==> src/rtl/uart_tx.sv <==
// uart_tx: 8N1 LSB-first serial transmitter fed by a byte FIFO, with a dropped-write pulse.
module uart_tx #(
    parameter int CLKS_PER_BIT = 16,
    parameter int FIFO_DEPTH   = 16
) (
    input  logic       clk,
    input  logic       rst_n,
    input  logic       rx_flag,
    input  logic [7:0] rx_byte,
    output logic       tx_serial,
    output logic       tx_busy,
    output logic       fifo_full,
    output logic       overflow
);
    localparam int AW = $clog2(FIFO_DEPTH);
    localparam int CW = $clog2(CLKS_PER_BIT);
    typedef enum logic [1:0] {IDLE, START, DATA, STOP} state_t;
    state_t state_q, state_d;
    logic [CW-1:0] cnt_q, cnt_d;
    logic [2:0] idx_q, idx_d;
    logic [7:0] shift_q, shift_d;
    logic [AW-1:0] wr_ptr_q, wr_ptr_d, rd_ptr_q, rd_ptr_d;
    logic [AW:0] count_q, count_d;
    logic tx_serial_q, tx_serial_d, tx_busy_q, tx_busy_d;
    logic fifo_full_q, fifo_full_d, overflow_q, overflow_d;
    logic [7:0] mem [FIFO_DEPTH];
    logic full, empty, push, pop, bit_end;
    assign full    = count_q == (AW+1)'(FIFO_DEPTH);
    assign empty   = count_q == '0;
    assign push    = rx_flag && !full;
    assign bit_end = cnt_q == CW'(CLKS_PER_BIT - 1);
    always_comb begin
        state_d     = state_q;
        cnt_d       = cnt_q + 1'b1;
        idx_d       = idx_q;
        shift_d     = shift_q;
        tx_serial_d = tx_serial_q;
        unique case (state_q)
            IDLE: begin
                cnt_d       = '0;
                tx_serial_d = 1'b1;
            end
            START: if (bit_end) begin
                state_d     = DATA;
                cnt_d       = '0;
                idx_d       = '0;
                tx_serial_d = shift_q[0];
            end
            DATA: if (bit_end) begin
                cnt_d       = '0;
                state_d     = idx_q == 3'd7 ? STOP : DATA;
                idx_d       = idx_q + 3'd1;
                shift_d     = shift_q >> 1;
                tx_serial_d = idx_q == 3'd7 ? 1'b1 : shift_q[1];
            end
            STOP: if (bit_end) begin
                state_d     = IDLE;
                cnt_d       = '0;
                tx_serial_d = 1'b1;
            end
        endcase
        // A pending byte launches its start bit from IDLE or straight out of the stop bit
        pop = !empty && (state_q == IDLE || (state_q == STOP && bit_end));
        if (pop) begin
            state_d     = START;
            cnt_d       = '0;
            shift_d     = mem[rd_ptr_q];
            tx_serial_d = 1'b0;
        end
        wr_ptr_d    = wr_ptr_q + AW'(push);
        rd_ptr_d    = rd_ptr_q + AW'(pop);
        count_d     = count_q + (AW+1)'(push) - (AW+1)'(pop);
        tx_busy_d   = state_d != IDLE || count_d != '0;
        fifo_full_d = count_d == (AW+1)'(FIFO_DEPTH);
        overflow_d  = rx_flag && full;
    end
    always_ff @(posedge clk) begin
        if (!rst_n) begin
            state_q     <= IDLE;
            cnt_q       <= '0;
            idx_q       <= '0;
            shift_q     <= '0;
            wr_ptr_q    <= '0;
            rd_ptr_q    <= '0;
            count_q     <= '0;
            tx_serial_q <= 1'b1;
            tx_busy_q   <= 1'b0;
            fifo_full_q <= 1'b0;
            overflow_q  <= 1'b0;
        end else begin
            state_q     <= state_d;
            cnt_q       <= cnt_d;
            idx_q       <= idx_d;
            shift_q     <= shift_d;
            wr_ptr_q    <= wr_ptr_d;
            rd_ptr_q    <= rd_ptr_d;
            count_q     <= count_d;
            tx_serial_q <= tx_serial_d;
            tx_busy_q   <= tx_busy_d;
            fifo_full_q <= fifo_full_d;
            overflow_q  <= overflow_d;
        end
    end
    always_ff @(posedge clk) begin
        if (rst_n && push) mem[wr_ptr_q] <= rx_byte;
    end
    assign tx_serial = tx_serial_q;
    assign tx_busy   = tx_busy_q;
    assign fifo_full = fifo_full_q;
    assign overflow  = overflow_q;
endmodule

==> config.mk <==
export PLATFORM = asap7
export DESIGN_NAME = uart_tx
export DESIGN_NICKNAME = d
export VERILOG_FILES = /design/src/rtl/uart_tx.sv
export SDC_FILE = /design/constraint.sdc
export NUM_CORES = 1
export LEC_CHECK = 0
export BUFFER_PORTS_ARGS = -buffer_cell BUFx2_ASAP7_75t_R
export CAP_MARGIN = 40
export CELL_PAD_IN_SITES_DETAIL_PLACEMENT = 0
export CELL_PAD_IN_SITES_GLOBAL_PLACEMENT = 2
export CORE_MARGIN = 1
export CORE_UTILIZATION = 38
export CORNER = WC
export DETAILED_ROUTE_END_ITERATION = 10
export PLACE_DENSITY = 0.74
export SETUP_SLACK_MARGIN = 50.0
export SKIP_LAST_GASP = 1
export SLEW_MARGIN = 20
export SYNTH_ARGS = -nofsm -noshare
export SYNTH_HDL_FRONTEND = slang
export SYNTH_SLANG_ARGS = --single-unit
==> constraint.sdc <==
# times in ps, capacitances in fF
create_clock -name clk -period 580 [get_ports clk]
set_clock_uncertainty 5 [all_clocks]
set_input_delay 0 -clock clk [delete_from_list [all_inputs] [get_ports clk]]
set_output_delay 0 -clock clk [all_outputs]
set_load 5 [all_outputs]
==> results.md, run 1 <==
- The synthesized netlist occupies a cell area of 113 sq um.
- The post-DP HPWL is 1540 um.
- The die covers 371 sq um.
- Of the available clock period, the critical path in the final layout requires 1.01.
- The total number of vias is 7483.
- The synthesis-to-finish area growth is 9.81%.
- The share of synthesized flip-flops with an asynchronous set or reset is 0.
- The path type of the worst min-delay path is input pin to register.
- The count of final setup violators is 2.
- The synthesized netlist net count is 886.
- The flow ran to the end, but the final reports show violations.
- For this design, the sink count on the clock tree is 162.
- The maximum clock insertion buffer count is 2.
- In this run the static leakage power is 1.54 uW.
- The first routing iteration left 113 violations.
- Headroom to the max-slew limit came out at 0.262.
- Static timing analysis puts the maximum clock frequency at 1720 MHz.
- After layout, the worst setup slack is -2.91 ps.
- The final layout contains routed wiring with a total length of 2340 um.
- The number of warnings issued by yosys is 1.
- The required time reported for the critical path endpoint is 692 ps.
- The H-tree level count is 4.
- The region available for standard cell placement spans 293 sq um.
- The cell sitting at the root of the clock tree is a BUFx4_ASAP7_75t_R.
- STA puts the critical path data arrival time at 695 ps.
- The post-synthesis register bit count is 162.
- The sum of overflow across all layers after global routing is 0.
- At the pin with the least slew margin, the transition time is 236 ps.
- The clock network latency to the later pin of the worst-skew pair is 127 ps.
- The global-route wire length before repair is 3650 um.
- The die is 19.3 um wide.
- In this run the core area contains 63 standard-cell rows.
- Pin placement for this block handled 15 I/O pins.
- The setup slack on the worst flop-to-flop path is -3 ps.
- For this run, the share of the core covered by cells in the final layout is 0.424.
- The total negative slack for setup checks is -3.95 ps.
- The average cell area after synthesis is 0.129 sq um.
- The startpoint kind of the worst setup timing path is a register.
- The number of antenna cells inserted is 0.
- The final hold violation count was 0.
- The pin count of the biggest net entering global routing is 43.
- Summed over all nets, wire length on M4 after detailed routing comes to 115 um.
- The synthesized netlist contains 32 unique library cells.
- The DRC violation count after routing is 0.
- The via count of the first global-routing pass is 6947.
- On the final layout, the worst hold slack is 9.87 ps.
- The critical path class is register to register.
- The initial utilization of the core area, before any placement, comes to 0.386.
- Dividing total power by cell area gives a power density of 7710 nW/um^2.
- The die height is 19.3 um.
- The number of nets with antenna violations after detailed routing is 0.
- The total routed wire length on the M2 layer is 1040 um.
- The top fanout value on the critical path is 5.
- Setup repair after global routing could not meet its margin everywhere.
- The final reports fail on negative setup slack.
- The clock tree from TritonCTS is built.
- The share of cells above drive strength 1 is 0.295.
- The type of element capturing the critical path is a register.
- The total number of nets in the final design is 932.
- The number of max-slew violations in the final report is 0.
- The count of port buffers added during placement is 14.
- The average wire length per cell after detail routing is 2.21 um.
- Max-cap violations in this run came to 0.
- In the routed layout, each cell is associated on average with a via count of 7.07.
- The placer congestion estimate is 0.531.
- After clock tree synthesis, the clock-pin slew on the worst setup and hold paths is 25 ps.
- The first-pass iteration count of the detailed router is 3.
- The flip-flop cell with the highest count after synthesis is DFFHQNx1_ASAP7_75t_R.
- The instance count of the mapped netlist is 874.
- The total clock buffers created by CTS is 17.
- The top cell types in the final layout, fill and taps aside, are AO21x1_ASAP7_75t_R, DFFHQNx1_ASAP7_75t_R, NOR2x1_ASAP7_75t_R.
- The sequential cell area fraction in the yosys report is 0.418.
- The peak ir drop on the vdd network is 0.00248 V.
- Leaving out fill and tap cells, the most frequent cell in the layout is AO21x1_ASAP7_75t_R.
- Summed over all nets, wire length on M3 after detailed routing comes to 1150 um.
- The overall track demand over capacity in global routing is 0.0792.
- The worst-case setup slack after placement is -8.93 ps.
- The total power is 958 uW.
- For the finished layout, the period the worst path requires is 583 ps.
[layer usage]
metal,global-route usage,part of all wire
M2,0.191,0.45
M3,0.160,0.49
M4,0.0189,0.049
M5,0.0146,0.011
M6,0,0
M7,0,0
[flip-flops by register name, indices dropped and copies added (netlist names), 2 cells and up]
signal,count
state_q,2
shift_q,8
rd_ptr_q,4
wr_ptr_q,4
mem,128
cnt_q,4
idx_q,3
count_q,5
[critical path, stage by stage, from the launching register on]
cell	delay (ps)
DFFHQNx1_ASAP7_75t_R	83
OR5x1_ASAP7_75t_R	82
OA21x2_ASAP7_75t_R	49
NOR2x2_ASAP7_75t_R	24
OR2x2_ASAP7_75t_R	36
AOI21x1_ASAP7_75t_R	22
FAx1_ASAP7_75t_R	38
BUFx3_ASAP7_75t_R	46
XNOR2x2_ASAP7_75t_R	58
AO211x2_ASAP7_75t_R	38
AOI21x1_ASAP7_75t_R	23
AND4x1_ASAP7_75t_R	52
NOR2x1_ASAP7_75t_R	16
[stage by stage]
stage	instance area, sq um	std cells
detailed placement	115	981
global route	124	1059
floorplan	114	874
global placement	115	981
CTS	124	1056
finish	124	1059
[cell usage after synthesis, types with 3 or more instances]
cell type / n / area share
AO21x1_ASAP7_75t_R: 184 / 0.14
DFFHQNx1_ASAP7_75t_R: 162 / 0.42
NOR2x1_ASAP7_75t_R: 135 / 0.10
AND2x2_ASAP7_75t_R: 72 / 0.056
BUFx2_ASAP7_75t_R: 47 / 0.030
NAND2x1_ASAP7_75t_R: 42 / 0.032
INVx1_ASAP7_75t_R: 39 / 0.015
AND3x1_ASAP7_75t_R: 27 / 0.021
OA21x2_ASAP7_75t_R: 25 / 0.023
AOI22x1_ASAP7_75t_R: 19 / 0.024
OA211x2_ASAP7_75t_R: 18 / 0.019
OR3x1_ASAP7_75t_R: 15 / 0.012
BUFx3_ASAP7_75t_R: 11 / 0.0085
AND4x1_ASAP7_75t_R: 8 / 0.0072
AOI21x1_ASAP7_75t_R: 7 / 0.0072
BUFx6f_ASAP7_75t_R: 7 / 0.0090
XNOR2x2_ASAP7_75t_R: 7 / 0.0099
OR4x1_ASAP7_75t_R: 6 / 0.0054
AOI211x1_ASAP7_75t_R: 5 / 0.0077
OA31x2_ASAP7_75t_R: 5 / 0.0097
OR2x2_ASAP7_75t_R: 5 / 0.0039
AO33x2_ASAP7_75t_R: 4 / 0.0052
BUFx4f_ASAP7_75t_R: 4 / 0.0041
OAI21x1_ASAP7_75t_R: 4 / 0.0041
AO32x1_ASAP7_75t_R: 3 / 0.0031
AOI221x1_ASAP7_75t_R: 3 / 0.0054
OR5x1_ASAP7_75t_R: 3 / 0.0031
[kinds of logic (layout without fill, tap and decap cells)]
family | count (synthesis) | count (layout) | synth area share
buf+inv | 108 | 167 | 0.0670
flops | 162 | 162 | 0.418
compound gates | 278 | 278 | 0.252
simple gates | 316 | 316 | 0.248
fa+ha+maj | 1 | 1 | 0.00180
xor+xnor | 9 | 9 | 0.0128
[cell type report]
type / count / area [sq um]
clock buffer: 24 / 4.77
fill: 1388 / 169
multi-input combinational: 604 / 58.7
tap: 126 / 3.67
clock inverter: 8 / 0.919
inverter: 39 / 1.72
timing repair buffer: 96 / 7.14
sequential: 162 / 47.3
[worst paths after layout]
check,startpoint,to,cells past startpoint
hold / removal,rst_n,rd_ptr_q[2],5
setup / recovery,cnt_q[3],tx_busy,12
hold reg to reg,mem[9][5],mem[9][5],2
setup reg to reg,cnt_q[3],tx_busy,12
[where the power goes]
part / switching [uW] / internal (uW)
Combinational: 160 / 180
Clock: 102 / 138
Sequential: 33.0 / 344
Total: 294 / 662
[repair_timing]
action,4_1_cts,5_1_grt
endpoints found under the setup margin,5,6
pin swaps,2,6
setup buffers,3,3
hold buffers,40,0
hold endpoints to repair,145,0
resized for setup,1,1
Power figures use the tool's default switching activity.
==> inputs of run 2 (changes only) <==
==> constraint.sdc (replaced) <==
# times in ps, capacitances in fF
create_clock -name clk -period 467 [get_ports clk]
set_clock_uncertainty 5 [all_clocks]
set_input_delay 0 -clock clk [delete_from_list [all_inputs] [get_ports clk]]
set_output_delay 0 -clock clk [all_outputs]
set_load 5 [all_outputs]
==> results.md, run 2 (same netlist as run 1, synthesis figures left out) <==
- The run finished, with violations left.
- The final reports fail on negative setup slack.
- The minimum clock period after layout is 584 ps (+1.13 ps).
- Setup repair after global routing could not meet its margin everywhere.
- The placer congestion estimate is 0.563 (+6.1%).
- The number of antenna cells inserted is 0 (unchanged).
- The share of cells above drive strength 1 came to 0.378 (+0.0828).
- The post-layout utilization of the core was 0.458 (+0.0344).
- The capture point of the critical path is tx_busy.
- The final setup slack of the worst path is -117 ps (-114 ps).
- The logic depth of the worst setup path including buffers is 11 (-1).
- The die height was 19.3 um (unchanged).
- The pin count of the biggest net entering global routing is 32 (-26%).
- The total clock buffers created by CTS is 17 (unchanged).
- Leaving out fill and tap cells, the most frequent cell in the layout is AO21x1_ASAP7_75t_R.
- The final hold violation count is 0 (unchanged).
- In this run the worst setup path begins at cnt_q[1].
- The worst setup path is of the register to register kind.
- The transition time of the tightest slew-check pin was 151 ps (-85.0 ps).
- In the layout the commonest cells are AO21x1_ASAP7_75t_R, DFFHQNx1_ASAP7_75t_R, NOR2x1_ASAP7_75t_R.
- The worst-case headroom to the max-slew limit is 0.527 (+0.266).
- The overall track demand over capacity in global routing is 0.0804 (+0.00117).
- The core footprint came to 293 sq um (unchanged).
- The total number of nets in the final design is 971 (+4.2%).
- The via count of the first global-routing pass is 7165 (+3.1%).
- The worst hold-check slack is 3.86 ps (-6.01 ps).
- The die area is 371 sq um (unchanged).
- The delay of the slowest cell on the worst path is 82 ps (about the same).
- The number of flip-flops in the largest register was 128 (unchanged).
- The starting density of the core came to 0.386 (unchanged).
- The peak clock frequency supported by timing is 1710 MHz (-0.19%).
- The peak ir drop on the vdd network is 0.00288 V (+16%).
- The number of nets with antenna violations after detailed routing is 0 (unchanged).
- The total number of vias is 8129 (+8.6%).
- The detailed-route vias per instance is 7.40 (+4.8%).
- The number of max-cap violations is 0 (unchanged).
- The number of sinks handled by clock tree synthesis was 162 (unchanged).
- The count of standard-cell rows is 63 (unchanged).
- The total power density per cell area is 9350 nW/um^2 (+21%).
- The clock tree from TritonCTS is built.
- The path type of the worst min-delay path is input pin to register.
- The type of element capturing the critical path is a register.
- The leakage dissipation came to 1.80 uW (+17%).
- The violation count after the first detailed-routing iteration is 227 (+100%).
- The cell that appears most often on the critical path is AOI21x1_ASAP7_75t_R.
- The register with the most flip-flops is mem.
- The count of buffer and inverter cells on the critical path is 0 (-1).
- The synthesis-to-finish area growth is 18.7%.
- The part of the cycle the worst path needs is 1.25 (+0.246).
- The largest registers in the layout are mem x128, shift_q x8, count_q x5.
- The post-DP HPWL came to 1620 um (+5.2%).
- The required time reported for the critical path endpoint is 576 ps (-116 ps).
- The clock network latency to the later pin of the worst-skew pair was 128 ps (+2 ps).
- The DRC violation count after routing was 0 (unchanged).
- The worst register-to-register path begins at cnt_q[1].
- In this run the critical register-to-register path is captured at tx_busy.
- The H-tree level count is 4 (unchanged).
- The category of cells accounting for the largest share of critical-path delay is simple AND/OR/NAND/NOR gates.
- The maximum clock insertion buffer count is 2 (unchanged).
- The worst setup path is launched from a register.
- The depth of the worst register-to-register path was 11 (-1).
- The worst path arrival time is 693 ps (-2 ps).
- The setup slack on the worst flop-to-flop path is -117 ps (-114 ps).
- The die width came to 19.3 um (unchanged).
- The global-route wire length before repair is 3730 um (+2.3%).
- The count of final setup violators came to 6 (+4).
- The total wire length was 2650 um (+13%).
- The cell with the largest stage delay on the worst path is DFFHQNx1_ASAP7_75t_R.
- The average wire length per cell after detail routing came to 2.42 um (+9.4%).
- The number of primary I/O pins is 15 (unchanged).
- The count of port buffers added during placement came to 14 (unchanged).
- The sum of overflow across all layers after global routing is 0 (unchanged).
- The first-pass iteration count of the detailed router is 4 (+1).
- The clock transition at the registers of the reported paths was 27 ps (+2 ps).
- The number of max-slew violations in the final report is 0 (unchanged).
- The critical path goes through OR5x1 -> OA21x2 -> NOR2x2 -> OR2x2 -> AOI21x1 -> FAx1 -> XNOR2x2 -> AO211x2 -> AOI21x1 -> AND4x1 -> NOR2x1.
- The top fanout value on the critical path was 4 (-1).
- The clock root buffer is BUFx4_ASAP7_75t_R.
## run 2: cell count changes in the layout (fill, tap and decap cells not counted), moves of 3 or more
cell	delta
AND2x2_ASAP7_75t_R	-7
AND2x4_ASAP7_75t_R	+7
AND2x6_ASAP7_75t_R	+6
AND3x1_ASAP7_75t_R	-7
AND3x2_ASAP7_75t_R	+7
BUFx10_ASAP7_75t_R	-3
BUFx2_ASAP7_75t_R	-9
BUFx3_ASAP7_75t_R	+14
BUFx6f_ASAP7_75t_R	+22
NOR2x1_ASAP7_75t_R	-43
NOR2x2_ASAP7_75t_R	+44
## run 2: layout make-up
| type | instances | area [sq um] |
|---|---|---|
| repair buffers | 128 | 11.8 |
| inverters | 39 | 1.76 |
| well taps | 126 | 3.67 |
| clock inverters | 13 | 2.39 |
| clock buffers | 19 | 4.24 |
| fillers | 1461 | 159 |
| multi-input cells | 611 | 63.2 |
| flip-flops and latches | 162 | 47.3 |
## run 2: per-stage QoR
step                      TNS [ps]  setup WS, ps  power (uW)  cell area (sq um)  cells
final                         -509          -117        1260                134   1098
after global routing          -585          -129        1290                134   1098
after CTS                     -517          -118        1220                128   1069
after detailed placement      -534          -115         911                118    998
after global placement        -462          -104         908                118    998
after floorplan               -724          -159         852                117    874
## run 2: timing repair
action	4_1_cts	5_1_grt
pin swaps	6	4
setup endpoints to repair	144	136
gates cloned	1	15
endpoints found under the hold margin	150	0
gates resized for setup	6	98
setup buffers	6	14
hold buffers	32	0
## run 2: worst min path at each step
stage | end | depth (start not counted) | slack [ps] | startpoint
final | tx_busy | 6 | 4 | rx_flag
after global routing | tx_busy | 6 | 3 | rx_flag
after detailed placement | cnt_q[1] | 2 | 61 | rst_n
after global placement | cnt_q[1] | 2 | 61 | rst_n
after floorplan | overflow | 1 | -0.8 | rx_flag
after CTS | tx_busy | 6 | 3 | rx_flag
## run 2: worst min-delay path: stages
cell                delay [ps]
BUFx2_ASAP7_75t_R           23
BUFx2_ASAP7_75t_R           28
INVx1_ASAP7_75t_R           14
AO21x2_ASAP7_75t_R          30
AND4x1_ASAP7_75t_R          46
NOR2x1_ASAP7_75t_R          15
## run 2: layer usage
metal	up-vias	track usage	routed length, um
M3	323	0.166	1350
M6	0	0	0
M2	4642	0.193	1140
M5	0	0.0150	30
M4	31	0.0157	137
M7	-	0	0
M1	3133	-	-
## run 2: power breakdown
part / switching [uW] / internal [uW]
logic: 217 / 259
clock network: 142 / 166
registers: 43.9 / 426
==> inputs of run 3 (changes only) <==
--- a/config.mk
+++ b/config.mk
@@ -13,6 +13,7 @@
 export CORE_UTILIZATION = 38
 export CORNER = WC
 export DETAILED_ROUTE_END_ITERATION = 10
+export HOLD_SLACK_MARGIN = 12.0
 export PLACE_DENSITY = 0.74
 export SETUP_SLACK_MARGIN = 50.0
 export SKIP_LAST_GASP = 1
==> results.md, run 3 (same netlist as run 1, synthesis figures left out) <==
- The clock network latency to the later pin of the worst-skew pair is 129 ps (about the same).
- The first-pass iteration count of the detailed router is 6 (+2).
- Among cell families on the critical path, the largest total delay comes from simple AND/OR/NAND/NOR gates.
- The total wire length is 2630 um (-0.94%).
- The share of cells above drive strength 1 is 0.377 (-0.00103).
- The register with the most flip-flops is mem.
- The critical path goes through OR5x1 -> OA21x2 -> NOR2x2 -> OR2x2 -> AOI21x1 -> FAx1 -> XNOR2x2 -> AO211x2 -> AOI21x1 -> AND4x1 -> NOR2x1.
- The worst-case setup slack after placement was -115 ps (unchanged).
- The peak ir drop on the vdd network is 0.00288 V (+0.16%).
- The cell sitting at the root of the clock tree is a BUFx4_ASAP7_75t_R.
- The number of filler cells placed in the layout is 1460 (-0.068%).
- The number of sinks handled by clock tree synthesis is 162 (unchanged).
- The count of standard-cell rows is 63 (unchanged).
- In this run the critical register-to-register path is captured at tx_busy.
- The end point of the most critical hold path is mem[7][3].
- The number of max-cap violations is 0 (unchanged).
- The post-DP HPWL was 1620 um (unchanged).
- The count of buffer and inverter cells on the critical path came to 0 (unchanged).
- The placer congestion estimate is 0.563 (unchanged).
- The maximum clock insertion buffer count is 2 (unchanged).
- Setup repair after global routing could not meet its margin everywhere.
- The post-placement cell count is 998 (unchanged).
- The sum of overflow across all layers after global routing is 0 (unchanged).
- The worst setup path is launched from a register.
- The type of element capturing the critical path is a register.
- The global-route wire length before repair is 3730 um (about the same).
- The minimum clock period after layout is 582 ps (-2.04 ps).
- The cell with the largest stage delay on the worst path is DFFHQNx1_ASAP7_75t_R.
- The number of flip-flops in the largest register is 128 (unchanged).
- The transition time of the tightest slew-check pin is 151 ps (+0.110 ps).
- The path type of the worst min-delay path is input pin to register.
- The final hold violation count is 0 (unchanged).
- The clock transition at the registers of the reported paths is 27 ps (about the same).
- The core footprint was 293 sq um (unchanged).
- The starting density of the core was 0.386 (unchanged).
- The most frequent standard cell in the layout excluding fill and tap cells is AO21x1_ASAP7_75t_R.
- The total power density per cell area is 9340 nW/um^2 (about the same).
- The leakage dissipation is 1.80 uW (-0.11%).
- The worst path arrival time was 691 ps (about the same).
- The DRC violation count after routing was 0 (unchanged).
- The total number of nets in the final design was 971 (unchanged).
- The most numerous cell on the critical path is AOI21x1_ASAP7_75t_R.
- The die area is 371 sq um (unchanged).
- The number of max-slew violations in the final report is 0 (unchanged).
- The critical path is of the register to register type.
- The area of the multi-input gates is 63.2 sq um (about the same).
- The total clock buffers created by CTS is 17 (unchanged).
- The total power came to 1250 uW (-0.12%).
- The library cells used most frequently in the layout, excluding fill and tap cells, are AO21x1_ASAP7_75t_R, DFFHQNx1_ASAP7_75t_R, NOR2x1_ASAP7_75t_R.
- In the final layout, the registers with the most flip-flops are mem x128, shift_q x8, count_q x5.
- The count of port buffers added during placement is 14 (unchanged).
- The depth of the worst register-to-register path came to 11 (unchanged).
- The die width is 19.3 um (unchanged).
- The H-tree level count is 4 (unchanged).
- The count of final setup violators is 6 (unchanged).
- The number of stages on the worst hold path is 5 (-1).
- The area taken by flip-flops and latches came to 47.3 sq um (unchanged).
- TritonCTS built the clock tree.
- The via count of the first global-routing pass is 7171 (+0.084%).
- The part of the cycle the worst path needs was 1.25 (-0.00436).
- The violation count after the first detailed-routing iteration is 240 (+5.7%).
- The total negative slack for setup checks came to -499 ps (+10.3 ps).
- The worst reg2reg path startpoint is cnt_q[1].
- The top fanout value on the critical path was 4 (unchanged).
- The setup slack on the worst flop-to-flop path came to -115 ps (+2 ps).
- The detailed-route vias per instance was 7.39 (-0.16%).
- The flow ran to the end, but the final reports show violations.
- The worst-case headroom to the max-slew limit is 0.527 (about the same).
- The delay of the slowest cell on the worst path is 82 ps (about the same).
- The number of standard cells in the layout, taps in and fillers out was 1098 (unchanged).
- The pin count of the biggest net entering global routing came to 32 (unchanged).
- The final reports fail on negative setup slack.
- The number of nets with antenna violations after detailed routing was 0 (unchanged).
- The number of antenna cells inserted is 0 (unchanged).
- The number of primary I/O pins was 15 (unchanged).
- The synthesis-to-finish area growth is 18.7% (about the same).
- The total number of vias is 8116 (-0.16%).
- The overall track demand over capacity in global routing came to 0.0802 (-0.000132).
- The required time reported for the critical path endpoint was 576 ps (about the same).
- The die height is 19.3 um (unchanged).
- The peak clock frequency supported by timing is 1720 MHz (+0.35%).
- The final setup slack of the worst path is -115 ps (+2.04 ps).
- The startpoint identified for the worst hold timing path is rx_byte[3].
- The average wire length per cell after detail routing is 2.39 um (-0.94%).
[run 3: cell types whose count changed in the layout (fill, tap and decap cells not counted)]
cell,before,now
AND3x1_ASAP7_75t_R,20,21
AND3x2_ASAP7_75t_R,7,6
BUFx2_ASAP7_75t_R,81,82
BUFx3_ASAP7_75t_R,19,18
BUFx5_ASAP7_75t_R,0,1
BUFx6f_ASAP7_75t_R,23,22
[run 3: stage by stage]
| stage | hold slack, ps | util | cell area, sq um |
|---|---|---|---|
| detailed placement | 61.2 | 0.404 | 118 |
| finish | 16.5 | 0.458 | 134 |
| global route | 15.7 | 0.458 | 134 |
| floorplan | -0.831 | - | 117 |
| CTS | 15.7 | 0.437 | 128 |
| global placement | 60.6 | 0.404 | 118 |
[run 3: worst max-delay path by stage]
stage / cells past startpoint / start / slack, ps / endpoint
after floorplan: 11 / cnt_q[0] / -159 / fifo_full
after global placement: 11 / cnt_q[2] / -104 / fifo_full
after detailed placement: 11 / cnt_q[1] / -115 / fifo_full
after CTS: 11 / cnt_q[1] / -118 / tx_busy
after global routing: 11 / cnt_q[1] / -130 / tx_busy
final: 11 / cnt_q[1] / -115 / tx_busy
[run 3: routing by layer]
| layer | GRT usage | wire length, um | part of all wire |
|---|---|---|---|
| M7 | 0 | 0 | 0 |
| M6 | 0 | 0 | 0 |
| M5 | 0.0152 | 35 | 0.013 |
| M4 | 0.0157 | 156 | 0.059 |
| M3 | 0.165 | 1320 | 0.50 |
| M2 | 0.193 | 1110 | 0.42 |
[run 3: power by group]
group / internal, uW / switching, uW / leakage (uW)
clock: 166 / 141 / 0.112
combinational: 258 / 216 / 1.17
sequential: 426 / 43.8 / 0.513
total: 851 / 401 / 1.80
[run 3: worst min-delay path: stages]
cell                delay, ps
BUFx2_ASAP7_75t_R          23
BUFx2_ASAP7_75t_R          26
BUFx2_ASAP7_75t_R          27
BUFx2_ASAP7_75t_R          52
AO21x1_ASAP7_75t_R         42
[run 3: area by class of cell]
| type | count | share of cell area |
|---|---|---|
| Sequential cell | 162 | 0.352 |
| Tap cell | 126 | 0.0274 |
| Inverter | 39 | 0.0131 |
| Timing Repair Buffer | 128 | 0.0875 |
| Multi-Input combinational cell | 611 | 0.470 |
| Clock buffer | 19 | 0.0316 |
| Clock inverter | 13 | 0.0178 |
[run 3: timing repair]
item	in CTS	in global routing
resized for setup	6	95
setup endpoints to repair	144	135
gates cloned	1	14
endpoints found under the hold margin	153	0
pin swaps	6	4
setup buffers	6	14
hold buffers	33	0
